==> config.mk <==
export PLATFORM = ihp-sg13g2
export DESIGN_NAME = stream_demux_1x2_flat
export DESIGN_NICKNAME = d
export VERILOG_FILES = /design/src/rtl/stream_demux_1x2_if.sv /design/src/rtl/stream_demux_1x2.sv /design/src/flat_wrapper.sv
export SDC_FILE = /design/constraint.sdc
export NUM_CORES = 1
export LEC_CHECK = 0
export BUFFER_PORTS_ARGS = -buffer_cell sg13g2_buf_2
export CAP_MARGIN = 30
export CORE_ASPECT_RATIO = 1.4
export CORE_MARGIN = 25
export CORE_UTILIZATION = 50
export CTS_CLUSTER_SIZE = 7
export DETAILED_ROUTE_END_ITERATION = 6
export PLACE_DENSITY = 0.89
export SETUP_SLACK_MARGIN = 0.5
export SYNTH_ARGS = -nofsm -noshare
export SYNTH_HDL_FRONTEND = slang
export SYNTH_SLANG_ARGS = --single-unit
export TNS_END_PERCENT = 100
==> constraint.sdc <==
create_clock -name clk -period 1.2 [get_ports clk]
set_clock_uncertainty 0.15 [all_clocks]
set_input_delay 0.06 -clock clk [delete_from_list [all_inputs] [get_ports clk]]
set_output_delay 0.06 -clock clk [all_outputs]
set_load 0.02 [all_outputs]
==> src/rtl/stream_demux_1x2_if.sv <==
// Handshake bundle for stream_demux_1x2: one input stream and two output streams.
// master: the environment (drives the input word, consumes both outputs).
// slave:  the demultiplexer itself.
interface stream_demux_1x2_if #(
    parameter int unsigned Datawidth = 32
) ();

    // Input stream
    logic                 in_valid;
    logic                 in_ready;
    logic                 in_sel;
    logic [Datawidth-1:0] in_data;

    // Output stream 0
    logic                 out0_valid;
    logic                 out0_ready;
    logic [Datawidth-1:0] out0_data;

    // Output stream 1
    logic                 out1_valid;
    logic                 out1_ready;
    logic [Datawidth-1:0] out1_data;

    modport master (
        output in_valid,
        output in_sel,
        output in_data,
        output out0_ready,
        output out1_ready,
        input  in_ready,
        input  out0_valid,
        input  out0_data,
        input  out1_valid,
        input  out1_data
    );

    modport slave (
        input  in_valid,
        input  in_sel,
        input  in_data,
        input  out0_ready,
        input  out1_ready,
        output in_ready,
        output out0_valid,
        output out0_data,
        output out1_valid,
        output out1_data
    );

endinterface

==> src/rtl/stream_demux_1x2.sv <==
// Registered 1-to-2 stream demultiplexer.
// Each accepted input word goes to output 0 or 1 according to in_sel. Every output owns a
// one-entry register slice, so an accepted word appears on its output one cycle later and a
// stalled consumer only blocks words addressed to it.
// Optional feature: define DEMUX_COUNT_EN to add per-output drain counters cnt0/cnt1.
module stream_demux_1x2 #(
    parameter int unsigned Datawidth  = 32,
    parameter int unsigned CountWidth = 16
) (
    input  logic                  clk,
    input  logic                  rst,
    stream_demux_1x2_if.slave     dmx_io
`ifdef DEMUX_COUNT_EN
    ,
    output logic [CountWidth-1:0] cnt0,
    output logic [CountWidth-1:0] cnt1
`endif
);

    typedef enum logic {
        StEmpty = 1'b0,
        StFull  = 1'b1
    } slot_state_e;

    slot_state_e          st0_q, st0_d;
    slot_state_e          st1_q, st1_d;
    logic [Datawidth-1:0] data0_q, data0_d;
    logic [Datawidth-1:0] data1_q, data1_d;

    logic in_ready;
    logic accept;
    logic load0, load1;
    logic drain0, drain1;

    // Input side: a slice can take a word when empty or when it is being drained this cycle.
    always_comb begin
        in_ready = 1'b0;
        if (!rst) begin
            if (dmx_io.in_sel) begin
                in_ready = (st1_q == StEmpty) || dmx_io.out1_ready;
            end else begin
                in_ready = (st0_q == StEmpty) || dmx_io.out0_ready;
            end
        end
    end

    // Per-slot load and drain strobes.
    always_comb begin
        accept = dmx_io.in_valid & in_ready;
        load0  = accept & ~dmx_io.in_sel;
        load1  = accept &  dmx_io.in_sel;
        drain0 = (st0_q == StFull) & dmx_io.out0_ready;
        drain1 = (st1_q == StFull) & dmx_io.out1_ready;
    end

    // Slot 0 next state: load wins over drain so a simultaneous drain+load stays full.
    always_comb begin
        st0_d   = st0_q;
        data0_d = data0_q;
        unique case (st0_q)
            StEmpty: begin
                if (load0) begin
                    st0_d   = StFull;
                    data0_d = dmx_io.in_data;
                end
            end
            StFull: begin
                if (load0) begin
                    st0_d   = StFull;
                    data0_d = dmx_io.in_data;
                end else if (drain0) begin
                    st0_d = StEmpty;
                end
            end
            default: begin
                st0_d = StEmpty;
            end
        endcase
    end

    // Slot 1 next state: mirror of slot 0.
    always_comb begin
        st1_d   = st1_q;
        data1_d = data1_q;
        unique case (st1_q)
            StEmpty: begin
                if (load1) begin
                    st1_d   = StFull;
                    data1_d = dmx_io.in_data;
                end
            end
            StFull: begin
                if (load1) begin
                    st1_d   = StFull;
                    data1_d = dmx_io.in_data;
                end else if (drain1) begin
                    st1_d = StEmpty;
                end
            end
            default: begin
                st1_d = StEmpty;
            end
        endcase
    end

    // Slice registers; reset discards any held word.
    always_ff @(posedge clk) begin
        if (rst) begin
            st0_q   <= StEmpty;
            st1_q   <= StEmpty;
            data0_q <= '0;
            data1_q <= '0;
        end else begin
            st0_q   <= st0_d;
            st1_q   <= st1_d;
            data0_q <= data0_d;
            data1_q <= data1_d;
        end
    end

    // Outputs come straight from the slices: no combinational path from input data.
    always_comb begin
        dmx_io.in_ready   = in_ready;
        dmx_io.out0_valid = (st0_q == StFull);
        dmx_io.out0_data  = data0_q;
        dmx_io.out1_valid = (st1_q == StFull);
        dmx_io.out1_data  = data1_q;
    end

`ifdef DEMUX_COUNT_EN
    logic [CountWidth-1:0] cnt0_q, cnt0_d;
    logic [CountWidth-1:0] cnt1_q, cnt1_d;

    // Drain counters wrap naturally at 2^CountWidth.
    always_comb begin
        cnt0_d = cnt0_q;
        cnt1_d = cnt1_q;
        if (drain0) begin
            cnt0_d = cnt0_q + 1'b1;
        end
        if (drain1) begin
            cnt1_d = cnt1_q + 1'b1;
        end
    end

    // Counter registers; reset wins over any drain seen in the reset cycle.
    always_ff @(posedge clk) begin
        if (rst) begin
            cnt0_q <= '0;
            cnt1_q <= '0;
        end else begin
            cnt0_q <= cnt0_d;
            cnt1_q <= cnt1_d;
        end
    end

    // Counter outputs.
    always_comb begin
        cnt0 = cnt0_q;
        cnt1 = cnt1_q;
    end
`endif

endmodule

==> src/flat_wrapper.sv <==
// flat-port wrapper written by rule: the top's interface ports become plain ports
module stream_demux_1x2_flat 
#(
    parameter int unsigned Datawidth  = 32,
    parameter int unsigned CountWidth = 16
)
  (clk, rst, dmx_io_in_valid, dmx_io_in_sel, dmx_io_in_data, dmx_io_out0_ready, dmx_io_out1_ready, dmx_io_in_ready, dmx_io_out0_valid, dmx_io_out0_data, dmx_io_out1_valid, dmx_io_out1_data);
  stream_demux_1x2_if #(.Datawidth(Datawidth)) dmx_io_i ();
  input  logic clk;
  input  logic rst;
  input wire logic [$bits(dmx_io_i.in_valid)-1:0] dmx_io_in_valid;
  input wire logic [$bits(dmx_io_i.in_sel)-1:0] dmx_io_in_sel;
  input wire logic [$bits(dmx_io_i.in_data)-1:0] dmx_io_in_data;
  input wire logic [$bits(dmx_io_i.out0_ready)-1:0] dmx_io_out0_ready;
  input wire logic [$bits(dmx_io_i.out1_ready)-1:0] dmx_io_out1_ready;
  output wire logic [$bits(dmx_io_i.in_ready)-1:0] dmx_io_in_ready;
  output wire logic [$bits(dmx_io_i.out0_valid)-1:0] dmx_io_out0_valid;
  output wire logic [$bits(dmx_io_i.out0_data)-1:0] dmx_io_out0_data;
  output wire logic [$bits(dmx_io_i.out1_valid)-1:0] dmx_io_out1_valid;
  output wire logic [$bits(dmx_io_i.out1_data)-1:0] dmx_io_out1_data;
  assign dmx_io_i.in_valid = dmx_io_in_valid;
  assign dmx_io_i.in_sel = dmx_io_in_sel;
  assign dmx_io_i.in_data = dmx_io_in_data;
  assign dmx_io_i.out0_ready = dmx_io_out0_ready;
  assign dmx_io_i.out1_ready = dmx_io_out1_ready;
  assign dmx_io_in_ready = dmx_io_i.in_ready;
  assign dmx_io_out0_valid = dmx_io_i.out0_valid;
  assign dmx_io_out0_data = dmx_io_i.out0_data;
  assign dmx_io_out1_valid = dmx_io_i.out1_valid;
  assign dmx_io_out1_data = dmx_io_i.out1_data;
  stream_demux_1x2 #(.Datawidth(Datawidth), .CountWidth(CountWidth)) u_core (.clk(clk), .rst(rst), .dmx_io(dmx_io_i));
endmodule
==> results.md, run 1 <==
* Total Routing Usage GR at 0.1071
* Worst-Margin Slew at 0.2083 ns
* Critical path arrival at 1.35 ns
* Worst Hold Class: primary input to flip-flop
* Gr ovfl total at 0
* FF+latch area at 0.003349 mm2
* Rows at 31
* Tap Count at 0
* Layout cell share with drive strength beyond 1 at 0.4124
* Leakage at 176.6 nW
* Required @ worst endpoint at 1.25 ns
* Average wire per standard cell at 41.46 um
* Routability Congestion at 0.5229
* Most frequent cells in the layout: 94 x buf_8, 66 x tiehi, 65 x nor2b_1, 65 x buf_1
* Clk slew on worst S/H paths at 0.04 ns
* Max Buffers Root-to-Sink at 2
* Synthesis-to-finish area growth at 85.10%
* H-tree levels at 4
* Most common cell after layout, fill and taps aside: buf_8
* Post-Route WL at 22020 um
* N_diodes at 0
* Startpoint Class: flip-flop
* CP endpoint kind: flip-flop
* Relative slew slack at 0.9169
* Core ar. at 0.01012 mm2
* Final WS setup at -0.1002 ns
* Post-DP HPWL at 9149 um
* DR DRC count at 0
* Total of max-cap violations at 0
* Final setup viols at 1
* Critical path fanouts, max at 3
* Iter 0 DRT Violations at 422
* Syn avg cell area at 23.81 um2
* Clock Latency Late Sink at 0.34 ns
* Clock Sinks at 66
* Max-fanout violation count at 1
* Crit-path most repeated cell: buf_1
* Height of the chip at 171.7 um
* Sequential share of the synthesized area at 0.6117
* Root Buffer Master: buf_4
* Final Util at 0.9663
* Initial antenna violation count at 0
* CTS Hold Bufs at 32
* Setup Total Neg Slack at -0.1002 ns
* Die ar. at 0.02350 mm2
* RSZ-0062 raised after global routing: true
* Final Cell Area at 0.009783 mm2
* Fmax at 0.7691 GHz
* Cts bufs inserted at 17
* R2r setup slk at -0.10 ns
* Period utilization at 1.083
* IO Port Bufs at 104
* Number of hold violations in the final report at 1
* Pin count of the biggest net entering global routing at 17
* Filler cells at 122
* Crit-path max cell delay at 0.21 ns
* CTS tree: done
* Critical path's slowest cell: dfrbpq_2
* Synth Register Bits at 66
* Die X at 136.9 um
* Via count at 3186
* Initial Util at 0.5220
* # nets final at 556
* Delay-heaviest family, CP: buffers and inverters
* Setup CP Type: flip-flop to flip-flop
* IO Count at 105
* Area taken by multi-input logic gates at 0.001874 mm2
* Min cycle time layout at 1.300 ns
* Vias in the first global route at 3041
* Placed Instance Area at 0.006757 mm2
* Failing checks: hold timing, fanout limit, setup timing
* CP Cell Sequence: nand2b_2 -> buf_1 -> buf_1 -> buf_1 -> buf_1 -> buf_1 -> buf_1 -> buf_1 -> a21oi_1
* Mapped cell area at 0.005285 mm2
* Syn. warnings at 1
* First-pass GRT wire length at 26470 um
* Final ANT Viol Nets at 0
* Vias/cell at 6.000
* Tot Pwr at 5.944 mW
* Worst Path Buf+Inv at 7
* Count of cell types in the netlist at 16
* Pre-Repair DR Iteration Count at 4
* Synth Instances at 222
* Final hold slack at -0.1388 ns
* Slew Limit Fails at 0
* Pwr/cell area at 607.6 mW/mm2
* Peak VDD IR at 3.722 mV
* Status: finished with violations
-- what timing repair did --
action                                  CTS  global route
hold endpoints to repair                 66             3
resized for setup                       152            24
pin swaps                                 3             1
endpoints found under the setup margin  132           133
setup buffers                            53            16
-- layout make-up --
| type | instances | share of cell area |
|---|---|---|
| Multi-Input combinational cell | 139 | 0.1916 |
| Clock inverter | 14 | 0.007789 |
| Tie cell | 66 | 0.04896 |
| Sequential cell | 66 | 0.3424 |
| Timing Repair Buffer | 227 | 0.3678 |
| Inverter | 1 | 0.0007418 |
| Clock buffer | 18 | 0.04080 |
-- metrics by stage --
step	setup WS, ns	instances
after floorplan	0.2123	287
after global placement	0.1129	398
after detailed placement	0.06136	398
after CTS	0.1180	515
after global routing	-0.1471	531
final	-0.1002	531
-- synth_stat cells (all sizes together) --
cell    number  area share
buf         15       0.036
and2         1      0.0017
mux2        64        0.22
nand3b       2      0.0048
inv          1      0.0010
tiehi        1      0.0014
nor2         2      0.0034
nand2b       1      0.0017
a21oi        2      0.0034
nor2b       66        0.11
dfrbpq      66        0.61
nor3         1      0.0017
-- logic make-up after synthesis --
group | Yosys count | share of synthesized area
buffers and inverters | 16 | 0.03708
AOI/OAI and AO/OA | 2 | 0.003433
and+or+nand+nor | 73 | 0.1267
muxes | 64 | 0.2197
DFF | 66 | 0.6117
other | 1 | 0.001373
-- routing by layer --
| layer | global-route usage | vias up | routed length, um |
|---|---|---|---|
| Metal1 | - | 1333 | - |
| Metal2 | 0.3186 | 1612 | 12310 |
| Metal3 | 0.1317 | 239 | 7219 |
| Metal4 | 0.004544 | 2 | 2478 |
| Metal5 | 0 | - | 7 |
-- flip-flops by register name, summed over array words and instances (netlist names) --
signal	cells
u_core.dmx_io.out0_data	32
u_core.dmx_io.out0_valid	1
u_core.dmx_io.out1_data	32
u_core.dmx_io.out1_valid	1
-- final timing paths --
path | cells after the start | endpoint | startpoint
worst min-delay path | 3 | u_core.dmx_io.out1_valid$_SDFF_PP0_ | dmx_io_in_valid
worst max-delay path | 9 | u_core.dmx_io.out0_valid$_SDFF_PP0_ | u_core.dmx_io.out0_valid$_SDFF_PP0_
worst max register to register | 9 | u_core.dmx_io.out0_valid$_SDFF_PP0_ | u_core.dmx_io.out0_valid$_SDFF_PP0_
worst min register to register | 2 | u_core.dmx_io.out1_data[9]$_SDFFE_PP0P_ | u_core.dmx_io.out1_data[9]$_SDFFE_PP0P_
-- power breakdown --
part | total, mW | internal (mW) | switching, mW
combinational | 0.857 | 0.519 | 0.338
clock | 1.86 | 1.05 | 0.805
sequential | 3.23 | 3.15 | 0.0747
-- worst register-to-register path, stage delays in order (launching register included) --
cell and delay (ns):
dfrbpq_2 0.21, nand2b_2 0.09, buf_1 0.11, buf_1 0.08
buf_1 0.07, buf_1 0.08, buf_1 0.09, buf_1 0.09
buf_1 0.10, a21oi_1 0.11
Note: power is estimated with default switching activity, not from simulation.
==> run 2, diff against run 1 <==
- ABC_AREA: not set -> 1
- PLACE_DENSITY: 0.89 -> 0.88
==> run 2 against run 1 <==
  * The flow still finishes with violations (hold timing, fanout limit, setup timing)
  * Hold slack worse by 0.15 ns
  * Critical path depth stayed put
  * Register-to-register slack worse by 0.02 ns
  * Via count is 34% higher
  * Non-clock buffer count is 18 higher
==> results.md, run 2 <==
* Via count at 4284 (+34%)
* Count of cell types in the netlist at 16 (unchanged)
* Syn. warnings at 1 (unchanged)
* Leakage at 184.4 nW (+4.4%)
* Mapped cell area at 0.005581 mm2 (+5.6%)
* Critical path arrival at 1.38 ns (+0.03 ns)
* Die ar. at 0.02438 mm2 (+3.7%)
* Startpoint Class: flip-flop
* Top cell type's share of synthesized area at 0.5793 (-0.03242)
* Worst-Margin Slew at 0.2088 ns (+0.0005400 ns)
* RSZ-0062 raised after global routing: true
* Fmax at 0.7588 GHz (-1.3%)
* IO Port Bufs at 104 (unchanged)
* Tap Count at 0 (unchanged)
* Critical path's slowest cell: dfrbpq_2
* Total Routing Usage GR at 0.1080 (+0.0008464)
* Final hold slack at -0.2933 ns (-0.1546 ns)
* Cts bufs inserted at 17 (unchanged)
* Critical path fanouts, max at 7 (+4)
* Metal3 wire len at 8470 um (+17%)
* Gr ovfl total at 0 (unchanged)
* Post-Route WL at 24740 um (+12%)
* Rows at 32 (+3.2%)
* Sequential share of the synthesized area at 0.5793 (-0.03242)
* Pre-Repair DR Iteration Count at 5 (+1)
* Min cycle time layout at 1.318 ns (+0.01772 ns)
* CTS tree: done
* Setup CP Type: flip-flop to flip-flop
* Initial Util at 0.5196 (-0.002448)
* CTS Hold Bufs at 32 (unchanged)
* Clk slew on worst S/H paths at 0.04 ns (about the same)
* N_diodes at 0 (unchanged)
* Top cells by area, synth: dfrbpq_1 58%, inv_1 6.8%, a21oi_1 5.5%, nand3_1 5.4%, nand2b_1 5.2%
* Syn avg cell area at 15.37 um2 (-35%)
* Routability Congestion at 0.5708 (+9.2%)
* Average wire per standard cell at 36.28 um (-13%)
* Most instantiated library cell after synthesis: inv_1
* Synthesis-to-finish area growth at 84.85%
* CP Cell Sequence: nand3_1 -> nand2_2 -> nor3_2 -> nand2_2 -> buf_8 -> buf_1 -> buf_2 -> nand2b_1 -> nor2b_2
* Layout cell share with drive strength beyond 1 at 0.3636 (-0.04879)
* DRT Metal2 WL at 12210 um (-0.85%)
* Vias/cell at 6.282 (+4.7%)
* Post-DP HPWL at 10690 um (+17%)
* CP endpoint kind: flip-flop
* Height of the chip at 175.0 um (+2.0%)
* Required @ worst endpoint at 1.26 ns (about the same)
* Peak VDD IR at 6.451 mV (+73%)
* Area leader, netlist: dfrbpq_1
* Most frequent cells after synthesis: 70 x inv_1, 66 x dfrbpq_1, 34 x a21oi_1, 34 x nand2_1, 33 x nand3_1
* Top_reg_cell synth: dfrbpq_1
* Final ANT Viol Nets at 0 (unchanged)
* Vias in the first global route at 3626 (+19%)
* Pin count of the biggest net entering global routing at 17 (unchanged)
* Crit-path max cell delay at 0.19 ns (-0.02 ns)
* Pwr/cell area at 578.5 mW/mm2 (-4.8%)
* Initial antenna violation count at 0 (unchanged)
* Total of max-cap violations at 0 (unchanged)
* IO Count at 105 (unchanged)
* Worst Hold Class: primary input to flip-flop
* Period utilization at 1.098 (+0.01476)
* Status: finished with violations
* Most common cell after layout, fill and taps aside: buf_8
* Root Buffer Master: buf_4
* Failing checks: hold timing, fanout limit, setup timing
* Synth Register Bits at 66 (unchanged)
* Pre-CTS setup slack at -0.02932 ns (-0.09068 ns)
* Crit-path most repeated cell: nand2_2
* Final Util at 0.9605 (-0.005835)
* Final WS setup at -0.1179 ns (-0.01772 ns)
* Max Buffers Root-to-Sink at 2 (unchanged)
* First-pass GRT wire length at 28340 um (+7.0%)
* Filler cells at 158 (+30%)
* Die X at 139.3 um (+1.7%)
* Max-fanout violation count at 1 (unchanged)
* Relative slew slack at 0.9167 (about the same)
* Most frequent cells in the layout: 97 x buf_8, 83 x inv_1, 78 x buf_1
* Worst Path Buf+Inv at 3 (-4)
* Metal4 Routed Length at 3988 um (+61%)
* Iter 0 DRT Violations at 528 (+25%)
* Clock Sinks at 66 (unchanged)
* Number of hold violations in the final report at 3 (+2)
* Synth Instances at 363 (+64%)
* Slew Limit Fails at 0 (unchanged)
* Core ar. at 0.01074 mm2 (+6.1%)
* # nets final at 707 (+27%)
* Delay-heaviest family, CP: simple AND/OR/NAND/NOR gates
* Clock Latency Late Sink at 0.33 ns (about the same)
* H-tree levels at 4 (unchanged)
* DR DRC count at 0 (unchanged)
* Final setup viols at 35 (+34)
[run 2: cell count changes in the layout (fill, tap and decap cells not counted), moves of 32 or more]
cell,before,now
nand2b_1,0,32
nor2b_1,65,17
mux2_1,64,0
inv_1,14,83
nand3_1,0,33
o21ai_1,0,32
[run 2: power by group]
part	internal [mW]	total, mW	switching, mW
combinational	0.504	0.936	0.433
clock	1.05	1.82	0.774
sequential	3.14	3.21	0.0651
[run 2: cell type report]
class	instances	area, um2	share of cell area
multi-input cells	203	1909	0.1850
inverters	70	386.5	0.03746
clock inverters	14	76.20	0.007387
clock buffers	18	399.2	0.03869
tie cells	66	479.0	0.04643
repair buffers	245	3720	0.3605
flip-flops and latches	66	3348	0.3245
[run 2: layer usage]
metal / share of wire / vias to the layer above / GRT usage
Metal1: - / 1740 / -
Metal2: 0.49 / 2057 / 0.3081
Metal3: 0.34 / 476 / 0.1296
Metal4: 0.16 / 11 / 0.01708
Metal5: 0.0030 / - / 0
[run 2: final timing paths]
path         slack [ns]                                     start  cells after the start                                        to
max               -0.12       u_core.dmx_io.out1_valid$_SDFF_PP0_                      9  u_core.dmx_io.out0_data[13]$_SDFFE_PP0P_
min               -0.29                                       rst                      2       u_core.dmx_io.out0_valid$_SDFF_PP0_
max reg2reg       -0.12       u_core.dmx_io.out1_valid$_SDFF_PP0_                      9  u_core.dmx_io.out0_data[13]$_SDFFE_PP0P_
min reg2reg        0.18  u_core.dmx_io.out1_data[22]$_SDFFE_PP0P_                      2  u_core.dmx_io.out1_data[22]$_SDFFE_PP0P_
[run 2: worst reg2reg max path, stage delays in order, from the launching register on]
cell      delay (ns)
dfrbpq_2        0.19
nand3_1         0.05
nand2_2         0.06
nor3_2          0.16
nand2_2         0.10
buf_8           0.11
buf_1           0.09
buf_2           0.10
nand2b_1        0.06
nor2b_2         0.12
[run 2: metrics by stage]
stage	area (um2)	setup TNS [ns]	instances	total power [mW]
global placement	7160	0	548	3.637
finish	10320	-0.9239	682	5.968
detailed placement	7160	-0.2191	548	3.653
CTS	9685	0	649	5.670
floorplan	6162	0	428	3.453
global route	10320	-3.660	682	6.128
[run 2: logic make-up after synthesis]
family | after synthesis | synth area share
AOI/OAI and AO/OA | 66 | 0.1073
and+or+nand+nor | 137 | 0.2129
other | 1 | 0.001300
DFF | 66 | 0.5793
buffers and inverters | 93 | 0.09915
[run 2: timing repair]
item | CTS | global route
hold endpoints to repair | 66 | 6
pin swaps | 3 | 9
gates resized for setup | 164 | 47
setup buffers | 37 | 33
endpoints found under the setup margin | 133 | 133
==> run 3, diff against run 2 <==
- PLACE_DENSITY: 0.88 -> 0.84
==> run 3 against run 2 <==
  * Synthesized cell count unchanged
  * Synthesized area unchanged
  * The flow now stops in 5_1_grt
==> results.md, run 3 <==
* Syn. warnings at 1 (unchanged)
* Fraction of synthesized cell area in xor and xnor cells at 0 (unchanged)
* Most instantiated library cell after synthesis: inv_1
* Status: aborted with a tool error
* Worst-path end type: sequential cell input
* Count of cell types in the netlist at 16 (unchanged)
* Rows at 32 (unchanged)
* Synth Instances at 363 (unchanged)
* Initial antenna violation count at 0
* Mapped cell area at 0.005581 mm2 (unchanged)
* Clock Sinks at 66 (unchanged)
* Sequential share of the synthesized area at 0.5793 (unchanged)
* IO Port Bufs at 104 (unchanged)
* Top cell type's share of synthesized area at 0.5793 (unchanged)
* Most frequent cells after synthesis: 70 x inv_1, 66 x dfrbpq_1, 34 x a21oi_1, 34 x nand2_1, 33 x nand3_1
* Top_reg_cell synth: dfrbpq_1
* Top cells by area, synth: dfrbpq_1 58%, inv_1 6.8%, a21oi_1 5.5%, nand3_1 5.4%, nand2b_1 5.2%
* Largest family of logic cells by synthesized area: simple AND/OR/NAND/NOR gates
* Synth Register Bits at 66 (unchanged)
* Initial Util at 0.5196 (unchanged)
* Multiplexer share of the synthesized area at 0 (unchanged)
* Pin count of the biggest net entering global routing at 17
* Root Buffer Master: buf_4
* Simple-gate share of the synthesized area at 0.2129 (unchanged)
* Syn avg cell area at 15.37 um2 (unchanged)
* Height of the chip at 175.0 um (unchanged)
* Worst EP post-GRT repair: u_core.dmx_io.out0_data[31]$_SDFFE_PP0P_/D
* Die X at 139.3 um (unchanged)
* IO Count at 105 (unchanged)
* Area leader, netlist: dfrbpq_1
* Error: [ERROR DPL-0033] detailed placement checks failed during check placement.
* Cts bufs inserted at 17 (unchanged)
* Max Buffers Root-to-Sink at 2 (unchanged)
* Compound-Gate Fraction of Synth Area at 0.1073 (unchanged)
* H-tree levels at 4 (unchanged)
* Placed Instance Area at 0.007149 mm2 (-0.15%)
* Post-DP HPWL at 10560 um (-1.2%)
* Routability Congestion at 0.5626 (-1.4%)
* Failing step: 5_1_grt
run 3: cell families after synthesis:
group | after synthesis
DFF | 66
other | 1
AOI/OAI and AO/OA | 66
and+or+nand+nor | 137
buffers and inverters | 93
run 3: metrics by stage:
| step | util | std cells | worst slack (ns) |
|---|---|---|---|
| 2_1_floorplan | - | 428 | 0.1085 |
| 3_3_place_gp | 0.6655 | 550 | 0.01347 |
| 3_5_place_dp | 0.6655 | 550 | -0.02228 |
| 4_1_cts | 0.9076 | 652 | 0.08745 |
run 3: timing repair:
item	4_1_cts
endpoints found under the setup margin	133
gates resized for setup	175
hold buffers	32
pin swaps	8
endpoints found under the hold margin	66
setup buffers	38
==> run 4, diff against run 3 <==
- CORE_ASPECT_RATIO: 1.4 -> not set
- CORE_UTILIZATION: 50 -> 35
- CTS_CLUSTER_SIZE: 7 -> not set
- PLACE_DENSITY: 0.84 -> not set
- PLACE_DENSITY_LB_ADDON: not set -> 0.15
- SETUP_SLACK_MARGIN: 0.5 -> not set
==> run 4 against run 3 <==
  * The flow now finishes, with violations (fanout limit)
==> results.md, run 4 (synthesis results as in run 2) <==
* Status: finished with violations
* Failing checks: fanout limit
* Min cycle time layout at 1.174 ns
* Critical path arrival at 1.24 ns
* Final hold slack at 0.03315 ns
* Initial antenna violation count at 0
* Clock Latency Late Sink at 0.33 ns
* Clk slew on worst S/H paths at 0.03 ns
* Post-Route WL at 14180 um
* Final setup viols at 0
* Most frequent cells in the layout: 110 x buf_2, 84 x inv_1, 66 x tiehi
* Total Routing Usage GR at 0.06365
* Period utilization at 0.9787
* Setup Total Neg Slack at 0 ns
* Worst-Margin Slew at 0.1886 ns
* Die ar. at 0.03107 mm2
* Post-DP HPWL at 10830 um (+2.5%)
* CP Cell Sequence: inv_1 -> nor3_1 -> nor3_2 -> nand2_2 -> buf_2 -> buf_4 -> nand2b_1 -> nor2b_2
* Peak VDD IR at 17.35 mV
* Fmax at 0.8515 GHz
* N_diodes at 0
* Critical path fanouts, max at 5
* Max-fanout violation count at 1
* IO Count at 105 (unchanged)
* Routability Congestion at 0.5635 (+0.16%)
* Cts bufs inserted at 17 (unchanged)
* Iter 0 DRT Violations at 98
* Critical path's slowest cell: dfrbpq_1
* CTS tree: done
* Height of the chip at 176.3 um (+0.73%)
* Final WS setup at 0.02560 ns
* Clock Sinks at 66 (unchanged)
* CP endpoint kind: flip-flop
* Startpoint Class: flip-flop
* DR DRC count at 0
* Rows at 33 (+3.1%)
* Most common cell after layout, fill and taps aside: buf_2
* Gr ovfl total at 0
* # nets final at 656
* Max Buffers Root-to-Sink at 2 (unchanged)
* Average wire per standard cell at 22.51 um
* Relative slew slack at 0.9248
* Initial Util at 0.3558 (-0.1638)
* IO Port Bufs at 104 (unchanged)
* Core ar. at 0.01569 mm2
* Via count at 2908
* Crit-path max cell delay at 0.18 ns
* Total of max-cap violations at 0
* Pwr/cell area at 633.9 mW/mm2
* Pre-CTS setup slack at 0.003819 ns (+0.02610 ns)
* Number of hold violations in the final report at 0
* Synthesis-to-finish area growth at 54.75%
* Worst Hold Class: primary input to flip-flop
* Filler cells at 899
* Leakage at 497.5 nW
* Slew Limit Fails at 0
* R2r setup slk at 0.03 ns
* Tap Count at 0
* Vias/cell at 4.616
* Die X at 176.3 um (+27%)
* Setup CP Type: flip-flop to flip-flop
* Pin count of the biggest net entering global routing at 17
* Root Buffer Master: buf_4
* H-tree levels at 4 (unchanged)
* Final ANT Viol Nets at 0
* Pre-Repair DR Iteration Count at 4
* Vias in the first global route at 3146
* Layout cell share with drive strength beyond 1 at 0.2571
* First-pass GRT wire length at 21690 um
* RSZ-0062 raised after global routing: true
* Required @ worst endpoint at 1.27 ns
==> run 4: final timing paths <==
path	depth (start not counted)	endpoint	start
max	8	u_core.dmx_io.out0_data[2]$_SDFFE_PP0P_	u_core.dmx_io.out0_valid$_SDFF_PP0_
min	7	u_core.dmx_io.out0_data[11]$_SDFFE_PP0P_	dmx_io_in_valid
max reg2reg	8	u_core.dmx_io.out0_data[2]$_SDFFE_PP0P_	u_core.dmx_io.out0_valid$_SDFF_PP0_
min reg2reg	2	u_core.dmx_io.out1_data[31]$_SDFFE_PP0P_	u_core.dmx_io.out1_data[31]$_SDFFE_PP0P_
==> run 4: timing repair <==
item / CTS / global route
endpoints found under the setup margin: 6 / 46
setup buffers: 3 / 5
resized for setup: 1 / 37
pin swaps: 0 / 3
hold buffers: 39 / 0
hold endpoints to repair: 66 / 0
==> run 4: routing by layer <==
metal / wire, um / GRT usage
Metal2: 7965 / 0.1623
Metal3: 6069 / 0.09832
Metal4: 148 / 0.001151
Metal5: 0 / 0
==> run 4: final cells by class <==
class / count / area [um2] / share of cell area
inverters: 70 / 381.0 / 0.04412
clock buffers: 17 / 391.9 / 0.04538
clock inverters: 14 / 76.20 / 0.008824
repair buffers: 194 / 2235 / 0.2588
tie cells: 66 / 479.0 / 0.05546
multi-input cells: 203 / 1838 / 0.2128
flip-flops and latches: 66 / 3235 / 0.3746
==> run 4: critical path: cells and delay by family (launching register included) <==
| kind | cells | cell delay (ns) |
|---|---|---|
| flip-flops | 1 | 0.18 |
| AND/OR/NAND/NOR | 5 | 0.47 |
| buffers and inverters | 3 | 0.24 |
==> run 4: stage by stage <==
step / instances / power (mW) / utilization / area, um2
floorplan: 428 / 3.438 / - / 6053
global placement: 552 / 3.662 / 0.4615 / 7239
detailed placement: 552 / 3.666 / 0.4615 / 7239
CTS: 625 / 5.490 / 0.5340 / 8377
global route: 630 / 5.716 / 0.5505 / 8637
finish: 630 / 5.474 / 0.5505 / 8637
==> run 4: power by group <==
| part | switching [mW] | internal, mW |
|---|---|---|
| clock network | 0.677 | 1.04 |
| logic | 0.301 | 0.314 |
| registers | 0.0332 | 3.11 |
